===== src/rtl/cache_perf_reporter.sv =====
// cache_perf_reporter: saturating cache-event counters with an on-request UART snapshot dump.
// Frame: header, eight counters MSB first, then XOR of every preceding byte.
module cache_perf_reporter #(
  parameter int unsigned CNT_W = 32,
  parameter logic [7:0]  HDR   = 8'hA5
) (
  input  logic       clk,
  input  logic       rstn,
  input  logic [7:0] ev_i,
  input  logic       clear_i,
  input  logic       dump_req,
  input  logic       tx_busy,
  output logic [7:0] data_o,
  output logic       done,
  output logic       busy_o
);

  localparam int unsigned NCNT   = 8;
  localparam int unsigned BPC    = CNT_W / 8;
  localparam int unsigned NBYTE  = NCNT * BPC;
  localparam int unsigned IDX_W  = 6;
  localparam int unsigned FLAT_W = NCNT * CNT_W;
  localparam logic [IDX_W-1:0] LAST_IDX = IDX_W'(NBYTE + 1);

  typedef enum logic [2:0] {S_IDLE, S_SNAP, S_LOAD, S_ACK, S_DRAIN} state_t;

  state_t                      r_state;
  state_t                      w_state_nxt;
  logic [NCNT-1:0][CNT_W-1:0]  r_cnt;
  logic [NCNT-1:0][CNT_W-1:0]  r_snap;
  logic                        r_dump_q;
  logic                        r_req;
  logic                        r_pend;
  logic [IDX_W-1:0]            r_idx;
  logic [IDX_W-1:0]            w_idx_nxt;
  logic [7:0]                  r_csum;
  logic [7:0]                  w_csum_nxt;
  logic [7:0]                  w_byte;
  logic [7:0]                  w_data_nxt;
  logic                        w_done_nxt;
  logic                        w_busy_nxt;
  logic [FLAT_W-1:0]           w_flat;
  logic [31:0]                 w_sh;

  // Live saturating counters; clear beats a same-cycle event
  always_ff @(posedge clk or negedge rstn) begin : p_cnt
    if (!rstn) begin
      r_cnt <= '0;
    end else if (clear_i) begin
      r_cnt <= '0;
    end else begin
      for (int unsigned i = 0; i < NCNT; i++) begin
        if (ev_i[i] && (r_cnt[i] != '1)) begin
          r_cnt[i] <= r_cnt[i] + CNT_W'(1);
        end
      end
    end
  end

  // Rising-edge detect, registered so the FSM sees it one cycle after the first high sample
  always_ff @(posedge clk or negedge rstn) begin : p_req
    if (!rstn) begin
      r_dump_q <= 1'b0;
      r_req    <= 1'b0;
    end else begin
      r_dump_q <= dump_req;
      r_req    <= dump_req & ~r_dump_q;
    end
  end

  // State register plus registered outputs and frame datapath
  always_ff @(posedge clk or negedge rstn) begin : p_state
    if (!rstn) begin
      r_state <= S_IDLE;
      r_idx   <= '0;
      r_csum  <= '0;
      r_pend  <= 1'b0;
      r_snap  <= '0;
      data_o  <= '0;
      done    <= 1'b0;
      busy_o  <= 1'b0;
    end else begin
      r_state <= w_state_nxt;
      r_idx   <= w_idx_nxt;
      r_csum  <= w_csum_nxt;
      data_o  <= w_data_nxt;
      done    <= w_done_nxt;
      busy_o  <= w_busy_nxt;
      if (r_state == S_SNAP) begin
        r_snap <= r_cnt;
      end
      if (r_req && (r_state != S_IDLE)) begin
        r_pend <= 1'b1;
      end else if ((r_state == S_IDLE) && (w_state_nxt == S_SNAP)) begin
        r_pend <= 1'b0;
      end
    end
  end

  always_comb begin : p_next
    w_state_nxt = r_state;
    w_idx_nxt   = r_idx;
    unique case (r_state)
      S_IDLE:  if (r_req || r_pend) w_state_nxt = S_SNAP;
      S_SNAP: begin
        w_state_nxt = S_LOAD;
        w_idx_nxt   = '0;
      end
      S_LOAD:  w_state_nxt = S_ACK;
      S_ACK:   if (tx_busy) w_state_nxt = S_DRAIN;
      S_DRAIN: begin
        if (!tx_busy) begin
          if (r_idx == LAST_IDX) begin
            w_state_nxt = S_IDLE;
          end else begin
            w_state_nxt = S_LOAD;
            w_idx_nxt   = r_idx + IDX_W'(1);
          end
        end
      end
      default: w_state_nxt = S_IDLE;
    endcase
  end

  // Byte mux: counter 0 sits in the top of the flattened snapshot so byte order is MSB first
  always_comb begin : p_byte
    w_flat = '0;
    for (int unsigned i = 0; i < NCNT; i++) begin
      w_flat[(NCNT-1-i)*CNT_W +: CNT_W] = r_snap[i];
    end
    w_sh   = (32'(NBYTE) - 32'(w_idx_nxt)) << 3;
    w_byte = HDR;
    if (w_idx_nxt == LAST_IDX) begin
      w_byte = r_csum;
    end else if (w_idx_nxt != '0) begin
      w_byte = 8'(w_flat >> w_sh);
    end
  end

  always_comb begin : p_out
    w_data_nxt = data_o;
    w_done_nxt = 1'b0;
    w_csum_nxt = r_csum;
    w_busy_nxt = (w_state_nxt != S_IDLE);
    if (w_state_nxt == S_LOAD) begin
      w_data_nxt = w_byte;
      w_done_nxt = 1'b1;
      if (w_idx_nxt != LAST_IDX) begin
        w_csum_nxt = ((r_state == S_SNAP) ? 8'h00 : r_csum) ^ w_byte;
      end
    end
  end

endmodule


===== config.mk =====
export PLATFORM = asap7
export DESIGN_NAME = cache_perf_reporter
export DESIGN_NICKNAME = d
export VERILOG_FILES = /design/src/rtl/cache_perf_reporter.sv
export SDC_FILE = /design/constraint.sdc
export NUM_CORES = 1
export LEC_CHECK = 0
export BUFFER_PORTS_ARGS = -buffer_cell BUFx2_ASAP7_75t_R
export CORE_UTILIZATION = 40
export CORNER = BC
export CTS_CLUSTER_SIZE = 8
export DETAILED_ROUTE_END_ITERATION = 6
export PLACE_DENSITY_LB_ADDON = 0.08
export SLEW_MARGIN = 20
export SYNTH_ARGS = -nofsm -noshare
export SYNTH_HDL_FRONTEND = slang
export SYNTH_SLANG_ARGS = --single-unit

===== constraint.sdc =====
# times in ps, capacitances in fF
create_clock -name clk -period 310 [get_ports clk]
set_input_delay 62 -clock clk [delete_from_list [all_inputs] [get_ports clk]]
set_output_delay 62 -clock clk [all_outputs]
set_load 1 [all_outputs]

; Word level (Yosys, flattened, before mapping)
; Index checks and enable logic that the tools add are counted.
; Widths: inputs -> output; s select.
[totals]
input_bits = 13
register_bits = 542
out_inout_bits = 10
word_cells = 104
[op_classes]
n_eq_ne = 17
n_reduce_logical = 25
bitwise = 3
mux = 23
n_shift = 1
n_addsub = 10
[op_table]
columns = operator, count
row1 = $add 32x1->32 const B, 8
row2 = $mux 256, 1
row3 = $mux 32, 8
row4 = $ne 32x32->1 const B, 8
row5 = $shr 256x32->8, 1
row6 = $mux 8, 3
row7 = $reduce_bool 2->1, 9
row8 = $pmux 3 s5, 1
row9 = $eq 6x6->1 const B, 2
row10 = $mux 6, 2
row11 = $pmux 6 s2, 1
row12 = $logic_and 1x1->1, 10
row13 = $eq 3x2->1 const B, 3
row14 = $mux 3, 3
row15 = $xor 8x8->8, 1
row16 = $sub 6x6->7 const A, 1
row17 = $add 6x1->6 const B, 1
row18 = $eq 3x1->1 const B, 2
row19 = $ne 6x6->1 const B, 1
row20 = $reduce_bool 3->1, 2
row21 = $reduce_bool 6->1, 1
row22 = $eq 3x3->1 const B, 1
row23 = $logic_not 3->1, 1
row24 = $mux 1, 3
row25 = 5 further kinds, 5

; Logic depth before layout (Yosys ltp)
; Gate-level depths: netlist of run 1.
[logic_depth]
ltp_word = 9
mapped_depth = 13
ltp_nobuf = 11

; Worst setup path after synthesis of run 1
; Ideal clock, no wire load.
[synth_timing]
path_kind = register to register
startpoint = reg r_cnt[98] in the netlist's numbering
endpoint = reg r_cnt[126] in the netlist's numbering
period_less_slack_ps = 331.8
t_required_ps = 295.5
n_path_buf = 0
setup_time_ps = 14.5
t_arrival_ps = 317.3
stages_incl_launch_ff = 9
path_slack_ps = -21.8
path_cell_list = DFFASRHQNx1 -> OR4x1 -> OR4x1 -> OR5x1 -> OR3x1 -> OR4x1 -> OR5x1 -> XOR2x2 -> AND2x4
[synth_between]
elab_chain_len = 3
word_cells_on_any_way = 6
classes_between = add/sub (1) / eq/ne (1) / mux (2) / reduce/logical (2)
[synth_rtl]
columns = item, line_no
row1 = start: declaration, 29  ; logic [NCNT-1:0][CNT_W-1:0] r_cnt;
row2 = start signal: indexed assignment, 54  ; r_cnt[i] <= r_cnt[i] + CNT_W'(1);
row3 = $add 32x1->32 / $ne 32x32->1 (equally long branches), "54, 53"
row4 = $mux 32 / $logic_and 1x1->1 (equally long branches), 53  ; if (ev_i[i] && (r_cnt[i] != '1)) begin
row5 = $mux 256 / $reduce_bool 2->1 (equally long branches), --
; Parallel ways exist; a longest one is shown, timed or not. The select of a mux whose other input is x is not followed.
; A chain may end at the register's enable or synchronous reset.

; Worst setup path after layout of run 1
[layout_timing]
startpoint = reg r_state[0]
endpoint = reg r_csum[7]
[layout_between]
elab_chain_len = 7
word_cells_on_any_way = 21
classes_between = add/sub (1) / eq/ne (7) / shift (1) / mux (8) / bitwise (1) / reduce/logical (3)
[layout_rtl]
columns = item, line_no
row1 = start: declaration, 27  ; state_t r_state;
row2 = start signal: assignment, 83  ; r_state <= w_state_nxt;
row3 = $eq 3x3->1 / $eq 3x1->1 (equally long branches), "103, 149"
row4 = $pmux 6 s2, 103  ; unique case (r_state)
row5 = $sub 6x6->7, 131  ; w_sh = (32'(NBYTE) - 32'(w_idx_nxt)) << 3;
row6 = $shr 256x32->8, 136  ; w_byte = 8'(w_flat >> w_sh);
row7 = $mux 8, 135  ; end else if (w_idx_nxt != '0) begin
row8 = $mux 8, 133  ; if (w_idx_nxt == LAST_IDX) begin
row9 = $xor 8x8->8, 149  ; w_csum_nxt = ((r_state == S_SNAP) ? 8'h00 : r_csum) ^ w_byte;
row10 = end signal: assignment, 85  ; r_csum <= w_csum_nxt;
row11 = end: declaration, 36  ; logic [7:0] r_csum;
; Parallel ways exist; a longest one is shown, timed or not.

==> results.json, run 1 <==
{
  "die_h_um": 33.7,
  "cp_max_fo": 6,
  "dp_hpwl_um": 7400,
  "p_leak_uw": 0.261,
  "dpl_cell_area_um2": 455,
  "rsz0062_at_grt": "true",
  "gr-total-overflow": 0,
  "track_usage": 0.105,
  "fill_cells": 4970,
  "rows": 117,
  "vdd_drop_max_mv": 8.52,
  "status": "finished, violations left",
  "utilization": 0.487,
  "synth_top_area_frac": 0.511,
  "remaining_drc_errors": 0,
  "initial_core_util": 0.402,
  "vias_per_cell": 7.71,
  "coreArea_um2": 1000,
  "r2r-end": "r_csum[7]",
  "hold_class": "primary input to flop",
  "cts_buffers": 77,
  "cp_data_required_time_ps": 369,
  "grt_pass1_wl_um": 15100,
  "max_stage_delay_ps": 45,
  "clock_latency_ps": 79,
  "firstDrtPassIters": 4,
  "ant_nets": 0,
  "synth_ff_type": "DFFASRHQNx1",
  "period_minus_slack_ps": 324,
  "power.share.clock": 0.277,
  "synth-seq-area-share": 0.511,
  "p_switching_uw": 4350,
  "hold_viol_final": 0,
  "setup_viol_count_final": 13,
  "ctsLongestPathBuffers": 3,
  "cts_root_buf": "BUFx8",
  "clkTransAtPathRegs_ps": 8,
  "fp.dieW_um": 33.7,
  "grt_max_degree": 65,
  "fin_ws_ps": -14.4,
  "cts_max_level": 3,
  "area_delta_synth_final_pct": 21.2,
  "diodes": 0,
  "fin_nets": 3352,
  "yosys.area.top_type": "DFFASRHQNx1",
  "portBuffers": 22,
  "r2r_slack_ps": -14,
  "worst_hold_startpoint": "dump_req",
  "synth_cell_types": 47,
  "min_to": "r_dump_q",
  "power_frac_comb": 0.411,
  "syn_avg_cell_area_um2": 0.162,
  "r2r-start": "r_state[0]",
  "violations": "negative setup slack",
  "reg2reg_depth": 11,
  "yosys-top-cells-count": "DFFASRHQNx1 (542), AND2x2 (323), AOI21x1 (240)",
  "drive_above_1_share": 0.337,
  "powerDensity_nw_per_um2": 25400,
  "synth.area.top_cells": "DFFASRHQNx1 (51%), AND2x2 (7.0%), AOI21x1 (7.0%)",
  "drv_slew": 0,
  "critPathCaptureType": "flop",
  "crit_type": "flop to flop",
  "fmax_ghz": 3.08,
  "syn_area_um2": 402,
  "synth_most_common_cell": "DFFASRHQNx1",
  "first_iter_violations": 618,
  "cpMostUsedCell": "AND3x1",
  "path_cells": "BUFx3 > AND2x4 > AND3x1 > OA22x2 > BUFx4f > AND3x1 > XNOR2x2 > OR2x2 > OR4x1 > OA211x2 > XOR2x2",
  "slowest_stage": "DFFASRHQNx1",
  "clock_sinks": 542,
  "start_kind": "flop",
  "gp_congestion": 0.591,
  "yosys_warnings": 1,
  "worstPathArrival_ps": 383,
  "fin_crit_sh": 1.05,
  "finalInstanceArea_um2": 487,
  "ys_ff_latch": 542,
  "synthCells": 2484,
  "internal_power_uw": 8050,
  "io_pins": 23,
  "async_flop_share": 1.00,
  "min_path_cells": 3,
  "grt_pass1_vias": 24800,
  "finClkSkew_ps": 7.45,
  "power_frac_seq": 0.312,
  "wl_um": 10200,
  "drv_cap": 0,
  "die-area_um2": 1140,
  "swShare": 0.351,
  "vias": 28100,
  "worstMarginPinSlew_ps": 164,
  "cts_tree": "built",
  "wl_per_cell_um": 2.81,
  "relSlewSlack": 0.488
}
[final cells by class]
class	count	area, um2	area share
clock buffers	81	24.5	0.0503
clock inverters	4	0.816	0.00168
inverters	77	3.50	0.00718
multi-input cells	1727	184	0.378
flip-flops and latches	542	205	0.422
well taps	293	8.54	0.0175
tie cells	542	23.7	0.0487
repair buffers	371	36.4	0.0747
repair inverters	1	0.0583	0.000120
[sequential cells by signal, summed over array words and instances (netlist names)]
register	cells
done	1
r_dump_q	1
r_state	3
r_req	1
r_pend	1
r_idx	6
r_cnt	256
busy_o	1
data_o	8
r_csum	8
r_snap	256
[cell families after synthesis]
group           synth area share
compound gates             0.178
xor+xnor                  0.0396
flops                      0.511
simple gates               0.235
buf+inv                   0.0354
other cells             0.000109
[worst max-delay path by stage]
stage | from | slack [ps] | end | cells after the start
2_1_floorplan | r_cnt[96] | -14 | r_cnt[126] | 8
4_1_cts | r_state[2] | -10 | r_csum[7] | 11
5_1_grt | r_state[2] | -19 | r_csum[7] | 12
3_5_place_dp | tx_busy | -33 | r_csum[7] | 12
3_3_place_gp | tx_busy | -32 | r_csum[7] | 12
6_report | r_state[0] | -14 | r_csum[7] | 11
[stage by stage]
stage                     total power (uW)  cells  worst slack, ps  setup TNS (ps)  hold WS, ps
after CTS                            12300   3617            -10.4           -78.9      0.00749
after detailed placement              8720   3513            -33.4            -670         38.6
after floorplan                       7480   3025            -13.9           -55.7         36.6
final                                12400   3638            -14.4            -121         8.60
after global placement                8700   3513            -31.9            -355         38.4
after global routing                 12800   3638            -19.0            -185         2.93
[worst max-delay path, delay by kind of cell, from the launching register on]
family                 cells  cell delay, ps
XOR/XNOR                   2              56
buffers and inverters      2              34
flip-flops                 1              45
AO/OA/AOI/OAI              2              54
AND/OR/NAND/NOR            5             113
[power groups by stage]
stage               Sequential (uW)  Clock (uW)  Combinational, uW
finish                         3870        3430               5090
CTS                            3870        3460               4960
global placement               3910           0               4790
global route                   3900        3560               5290
detailed placement             3900           0               4830
floorplan                      3690           0               3790
[metal layers]
metal	track usage	wire length [um]	part of all wire
M2	0.262	4190	0.41
M3	0.214	5110	0.50
M4	0.0221	755	0.074
M5	0.0171	166	0.016
M6	0	0	0
M7	0	0	0
[layout by cell type (no fill, tap or decap), drive strengths merged, types with 81 or more instances in the layout]
cell	netlist	layout
AOI21	240	240
AND3	148	148
OR2	85	85
DFFASRHQN	542	542
OR3	156	156
TIEHI	1	542
NAND2	152	152
INV	77	81
BUF	137	452
AND2	324	324
[repair_timing]
item	in CTS	in global routing
gates resized for setup	39	27
gates cloned	2	6
endpoints found under the setup margin	71	75
hold endpoints to repair	28	0
hold buffers	3	0
setup buffers	14	15
pin swaps	15	32
Power figures use the tool's default switching activity.
==> inputs of run 2 (changes only) <==
--- a/config.mk
+++ b/config.mk
@@ -6,10 +6,11 @@
 export NUM_CORES = 1
 export LEC_CHECK = 0
 export BUFFER_PORTS_ARGS = -buffer_cell BUFx2_ASAP7_75t_R
-export CORE_UTILIZATION = 40
+export CORE_UTILIZATION = 57
 export CORNER = BC
 export CTS_CLUSTER_SIZE = 8
 export DETAILED_ROUTE_END_ITERATION = 6
+export GPL_ROUTABILITY_DRIVEN = 0
 export PLACE_DENSITY_LB_ADDON = 0.08
 export SLEW_MARGIN = 20
 export SYNTH_ARGS = -nofsm -noshare
==> run 2 against run 1 <==
Against the previous run:
- the run still ends with negative setup slack unresolved
- non-clock buffer count is 36 lower
- flip-flop and latch count unchanged
- clock skew is 0.87 ps higher
- register-to-register slack worse by 7 ps
- clock-buffer cell count down 1
- worst setup slack got worse by 7.4 ps
- cell area down 1.7%
- largest power group unchanged
- sequential share of layout area increased by 0.75 points
==> results.json, run 2 (same netlist as run 1, synthesis figures left out) <==
{
  "fin_setup_tns_ps": -216,
  "dp_hpwl_um": 6740,
  "clock_latency_ps": 76,
  "mostFrequentLayoutCells": "DFFASRHQNx1 (542), TIEHIx1 (542), AND2x2 (321), BUFx3 (269), AOI21x1 (240)",
  "rows": 98,
  "setup_viol_count_final": 16,
  "ctsLongestPathBuffers": 3,
  "vias_per_cell": 7.85,
  "clkTransAtPathRegs_ps": 8,
  "wl_um": 9130,
  "cts_buffers": 77,
  "die-area_um2": 815,
  "hold_class": "primary input to asynchronous set/reset pin",
  "r2r-end": "r_csum[5]",
  "finClkSkew_ps": 8.32,
  "p_leak_uw": 0.251,
  "violations": "negative setup slack",
  "dr_wl_m3_um": 4700,
  "vdd_drop_max_mv": 12.1,
  "reg2reg_depth": 10,
  "cp_data_required_time_ps": 366,
  "relSlewSlack": 0.222,
  "clock_sinks": 542,
  "vias": 27900,
  "cts_tree": "built",
  "grt_pass1_vias": 25000,
  "fmax_ghz": 3.01,
  "r2r-start": "r_idx[0]",
  "start_kind": "flop",
  "post-place-cells": 3444,
  "dr_wl_m4_um": 1020,
  "fin_cells": 3550,
  "fp.dieW_um": 28.6,
  "ant_nets": 0,
  "cts_max_level": 3,
  "diodes": 0,
  "period_minus_slack_ps": 332,
  "grt_pass1_wl_um": 14000,
  "remaining_drc_errors": 0,
  "track_usage": 0.133,
  "coreArea_um2": 702,
  "fin_crit_sh": 1.07,
  "critPathCaptureType": "flop",
  "cp_max_fo": 7,
  "area_delta_synth_final_pct": 19.1,
  "wl_m2_um": 3170,
  "status": "finished, violations left",
  "drive_above_1_share": 0.327,
  "first_iter_violations": 709,
  "drv_slew": 0,
  "crit_type": "flop to flop",
  "fin_nets": 3315,
  "top_regs": "r_cnt x256, r_snap x256",
  "portBuffers": 22,
  "rsz0062_at_grt": "true",
  "grt_max_degree": 158,
  "cts_root_buf": "BUFx8",
  "wl_per_cell_um": 2.57,
  "gr-total-overflow": 0,
  "firstDrtPassIters": 4,
  "r2r_slack_ps": -22,
  "drv_cap": 0,
  "fill_cells": 3429,
  "die_h_um": 28.6,
  "hold_viol_final": 0,
  "powerDensity_nw_per_um2": 25200,
  "io_pins": 23,
  "initial_core_util": 0.573,
  "worstPathArrival_ps": 388,
  "fin_ws_ps": -21.8,
  "worstMarginPinSlew_ps": 249
}
==> run 2: changes by cell type in the layout (fill, tap and decap cells not counted), moves of 2 or more <==
cell,change
AND2x4,-22
BUFx3,-17
BUFx4,-2
AND2x2,+22
BUFx16f,-2
BUFx6f,-9
BUFx4f,-4
INVx8,-2
==> run 2: what timing repair did <==
item	4_1_cts	5_1_grt
setup buffers	12	7
hold endpoints to repair	5	0
gates resized for setup	8	1
hold buffers	3	0
pin swaps	15	12
gates cloned	1	0
setup endpoints to repair	17	19
==> run 2: per-stage QoR <==
stage / hold WS, ps / power [uW] / util / setup WS (ps) / instance area, um2
2_1_floorplan: 36.6 / 7480 / - / -13.9 / 426
3_3_place_gp: 38.1 / 8630 / 0.643 / -35.6 / 451
3_5_place_dp: 38.5 / 8670 / 0.643 / -38.4 / 451
4_1_cts: 3.64 / 12000 / 0.680 / -17.9 / 477
5_1_grt: 7.82 / 12400 / 0.682 / -27.5 / 479
6_report: 7.87 / 12000 / 0.682 / -21.8 / 479
==> run 2: critical path, cell delays in order (launching register included) <==
cell,delay [ps]
DFFASRHQNx1,42
BUFx3,21
OR4x1,32
OR4x1,29
OA21x2,20
OR3x2,35
AO32x1,26
OA211x2,27
OR4x1,26
OA211x2,28
XOR2x2,24
==> run 2: how the worst max path moves through the flow <==
stage               start    endpoint  slack (ps)
2_1_floorplan   r_cnt[96]  r_cnt[126]         -14
3_3_place_gp      tx_busy   r_csum[7]         -36
3_5_place_dp      tx_busy   r_csum[0]         -38
4_1_cts        r_state[2]   r_csum[7]         -18
5_1_grt        r_state[0]   r_csum[4]         -28
6_report         r_idx[0]   r_csum[5]         -22
==> run 2: routing by layer <==
metal | share of wire | GRT usage
M7 | 0 | 0
M6 | 0.00022 | 0
M5 | 0.026 | 0.0260
M4 | 0.11 | 0.0308
M3 | 0.51 | 0.278
M2 | 0.35 | 0.321
==> run 2: layout make-up <==
| class | count | area (um2) | share of cell area |
|---|---|---|---|
| multi-input combinational | 1727 | 183 | 0.382 |
| tap | 246 | 7.17 | 0.0150 |
| clock buffer | 80 | 24.2 | 0.0506 |
| clock inverter | 1 | 0.146 | 0.000305 |
| tie | 542 | 23.7 | 0.0495 |
| inverter | 77 | 3.47 | 0.00725 |
| timing repair buffer | 335 | 31.7 | 0.0662 |
| sequential | 542 | 205 | 0.429 |
==> run 2: power by group <==
group	total, uW	switching [uW]	internal (uW)
Sequential	3860	655	3210
Clock	3320	1130	2190
Combinational	4860	2410	2460
Total	12000	4190	7860
==> inputs of run 3 (changes only) <==
--- a/config.mk
+++ b/config.mk
@@ -6,11 +6,12 @@
 export NUM_CORES = 1
 export LEC_CHECK = 0
 export BUFFER_PORTS_ARGS = -buffer_cell BUFx2_ASAP7_75t_R
-export CORE_UTILIZATION = 57
+export CELL_PAD_IN_SITES_DETAIL_PLACEMENT = 0
+export CELL_PAD_IN_SITES_GLOBAL_PLACEMENT = 2
+export CORE_UTILIZATION = 42
 export CORNER = BC
 export CTS_CLUSTER_SIZE = 8
 export DETAILED_ROUTE_END_ITERATION = 6
-export GPL_ROUTABILITY_DRIVEN = 0
 export PLACE_DENSITY_LB_ADDON = 0.08
 export SLEW_MARGIN = 20
 export SYNTH_ARGS = -nofsm -noshare
==> run 3 against run 2 <==
Against the previous run:
- the flow still finishes with violations (negative setup slack)
- critical path depth increased by 2
- clock power increased by 2%
- worst hold slack improved by 2.2 ps
- cell area increased by 1.0%
- non-clock buffer count increased by 18
- highest routed layer is now M5
==> results.json, run 3 (same netlist as run 1, synthesis figures left out) <==
{
  "status": "finished, violations left",
  "violations": "negative setup slack",
  "min_path_cells": 3,
  "vias_per_cell": 7.75,
  "vias": 28000,
  "dp_hpwl_um": 7440,
  "min_to": "r_dump_q",
  "start_kind": "flop",
  "drv_cap": 0,
  "area_delta_synth_final_pct": 20.3,
  "rsz0062_at_grt": "true",
  "worst_hold_startpoint": "dump_req",
  "gp_congestion": 0.595,
  "relSlewSlack": 0.197,
  "worstPathArrival_ps": 389,
  "fin_nets": 3335,
  "grt_pass1_vias": 24700,
  "grt_pass1_wl_um": 15100,
  "p_switching_uw": 4290,
  "gr-total-overflow": 0,
  "critPathCaptureType": "flop",
  "dr_wl_m3_um": 5200,
  "dpl_cell_area_um2": 454,
  "wl_per_cell_um": 2.82,
  "pre_cts_ws_ps": -34.8,
  "path_buf_inv": 3,
  "track_usage": 0.112,
  "r2r_slack_ps": -21,
  "fmax_ghz": 3.03,
  "powerDensity_nw_per_um2": 25400,
  "initial_core_util": 0.423,
  "rows": 114,
  "r2r-end": "r_csum[7]",
  "cts_max_level": 3,
  "path_cells": "BUFx6f > NAND2x2 > OA21x2 > AOI211x1 > BUFx6f > BUFx6f > OA22x2 > OA211x2 > OA211x2 > OR4x1 > OA211x2 > XOR2x2",
  "wl_m2_um": 4080,
  "hold_viol_final": 0,
  "finClkSkew_ps": 8.32,
  "cts_tree": "built",
  "crit_family": "compound AO/OA/AOI/OAI gates",
  "remaining_drc_errors": 0,
  "portBuffers": 22,
  "cts_buffers": 77,
  "clkTransAtPathRegs_ps": 8,
  "fin_ws_ps": -20.5,
  "first_iter_violations": 648,
  "p_leak_uw": 0.257,
  "fin_crit_sh": 1.07,
  "reg2reg_depth": 12,
  "grt_max_degree": 143,
  "dr_wl_m4_um": 704,
  "finalInstanceArea_um2": 483,
  "firstDrtPassIters": 4,
  "setup_viol_count_final": 16,
  "clock_latency_ps": 78,
  "slowest_stage": "DFFASRHQNx1",
  "clock_sinks": 542,
  "fin_cells": 3611,
  "internal_power_uw": 7970,
  "power_frac_seq": 0.318,
  "hold_ws_ps": 10.1,
  "power_frac_comb": 0.405,
  "cp_data_required_time_ps": 368,
  "fp.dieW_um": 32.9,
  "vdd_drop_max_mv": 7.61,
  "diodes": 0,
  "r2r-start": "r_state[0]",
  "period_minus_slack_ps": 331,
  "worstMarginPinSlew_ps": 257,
  "cts_root_buf": "BUFx8",
  "ant_nets": 0,
  "coreArea_um2": 951,
  "drive_above_1_share": 0.332,
  "mostFrequentLayoutCells": "DFFASRHQNx1 (542), TIEHIx1 (542), AND2x2 (322), BUFx3 (262), AOI21x1 (240)",
  "die-area_um2": 1080,
  "max_stage_delay_ps": 49,
  "crit_type": "flop to flop",
  "hold_class": "primary input to flop",
  "drv_slew": 0,
  "io_pins": 23,
  "post-place-cells": 3494,
  "wl_um": 10200,
  "swShare": 0.350,
  "cp_max_fo": 6,
  "ctsLongestPathBuffers": 3,
  "top_regs": "r_cnt x256, r_snap x256",
  "die_h_um": 32.9,
  "power.share.clock": 0.277
}
## run 3: timing repair
| action | CTS | global route |
|---|---|---|
| setup buffers | 9 | 16 |
| gates cloned | 1 | 3 |
| setup endpoints to repair | 16 | 46 |
| hold endpoints to repair | 24 | 0 |
| hold buffers | 5 | 0 |
| pin swaps | 8 | 38 |
| resized for setup | 11 | 15 |
## run 3: area by class of cell
class / count / area (um2)
Timing Repair Buffer: 353 / 34.6
Clock buffer: 82 / 24.8
Inverter: 77 / 3.48
Sequential cell: 542 / 205
Tie cell: 542 / 23.7
Fill cell: 4814 / 467
Tap cell: 286 / 8.34
Multi-Input combinational cell: 1729 / 183
## run 3: worst max path at each step
stage	from	slack, ps	to	cells past startpoint
3_3_place_gp	tx_busy	-34	r_csum[0]	12
5_1_grt	r_state[2]	-25	r_csum[7]	12
4_1_cts	r_state[0]	-16	r_csum[5]	11
3_5_place_dp	tx_busy	-35	r_csum[7]	12
6_report	r_state[0]	-21	r_csum[7]	12
2_1_floorplan	r_cnt[96]	-14	r_cnt[126]	8
## run 3: power groups by stage
stage / logic [uW] / clock network [uW] / registers [uW]
final: 4970 / 3390 / 3900
after global routing: 5170 / 3530 / 3930
after CTS: 4900 / 3430 / 3900
after detailed placement: 4830 / 0 / 3920
after global placement: 4800 / 0 / 3930
after floorplan: 3790 / 0 / 3690
## run 3: per-layer routing
metal / GRT usage / share of wire / vias up
M7: 0 / 0 / -
M6: 0 / 0 / 0
M5: 0.0177 / 0.019 / 0
M4: 0.0207 / 0.069 / 153
M3: 0.233 / 0.51 / 1407
M2: 0.275 / 0.40 / 16600
M1: - / - / 9802
## run 3: tightest hold or removal path: cells and delay by family
kind	cells	cell delay [ps]
buffers and inverters	3	36
## run 3: through the flow
step	power, uW	TNS (ps)	utilization
2_1_floorplan	7480	-55.7	-
3_3_place_gp	8740	-397	0.477
3_5_place_dp	8750	-393	0.477
4_1_cts	12200	-148	0.505
5_1_grt	12600	-318	0.508
6_report	12300	-220	0.508
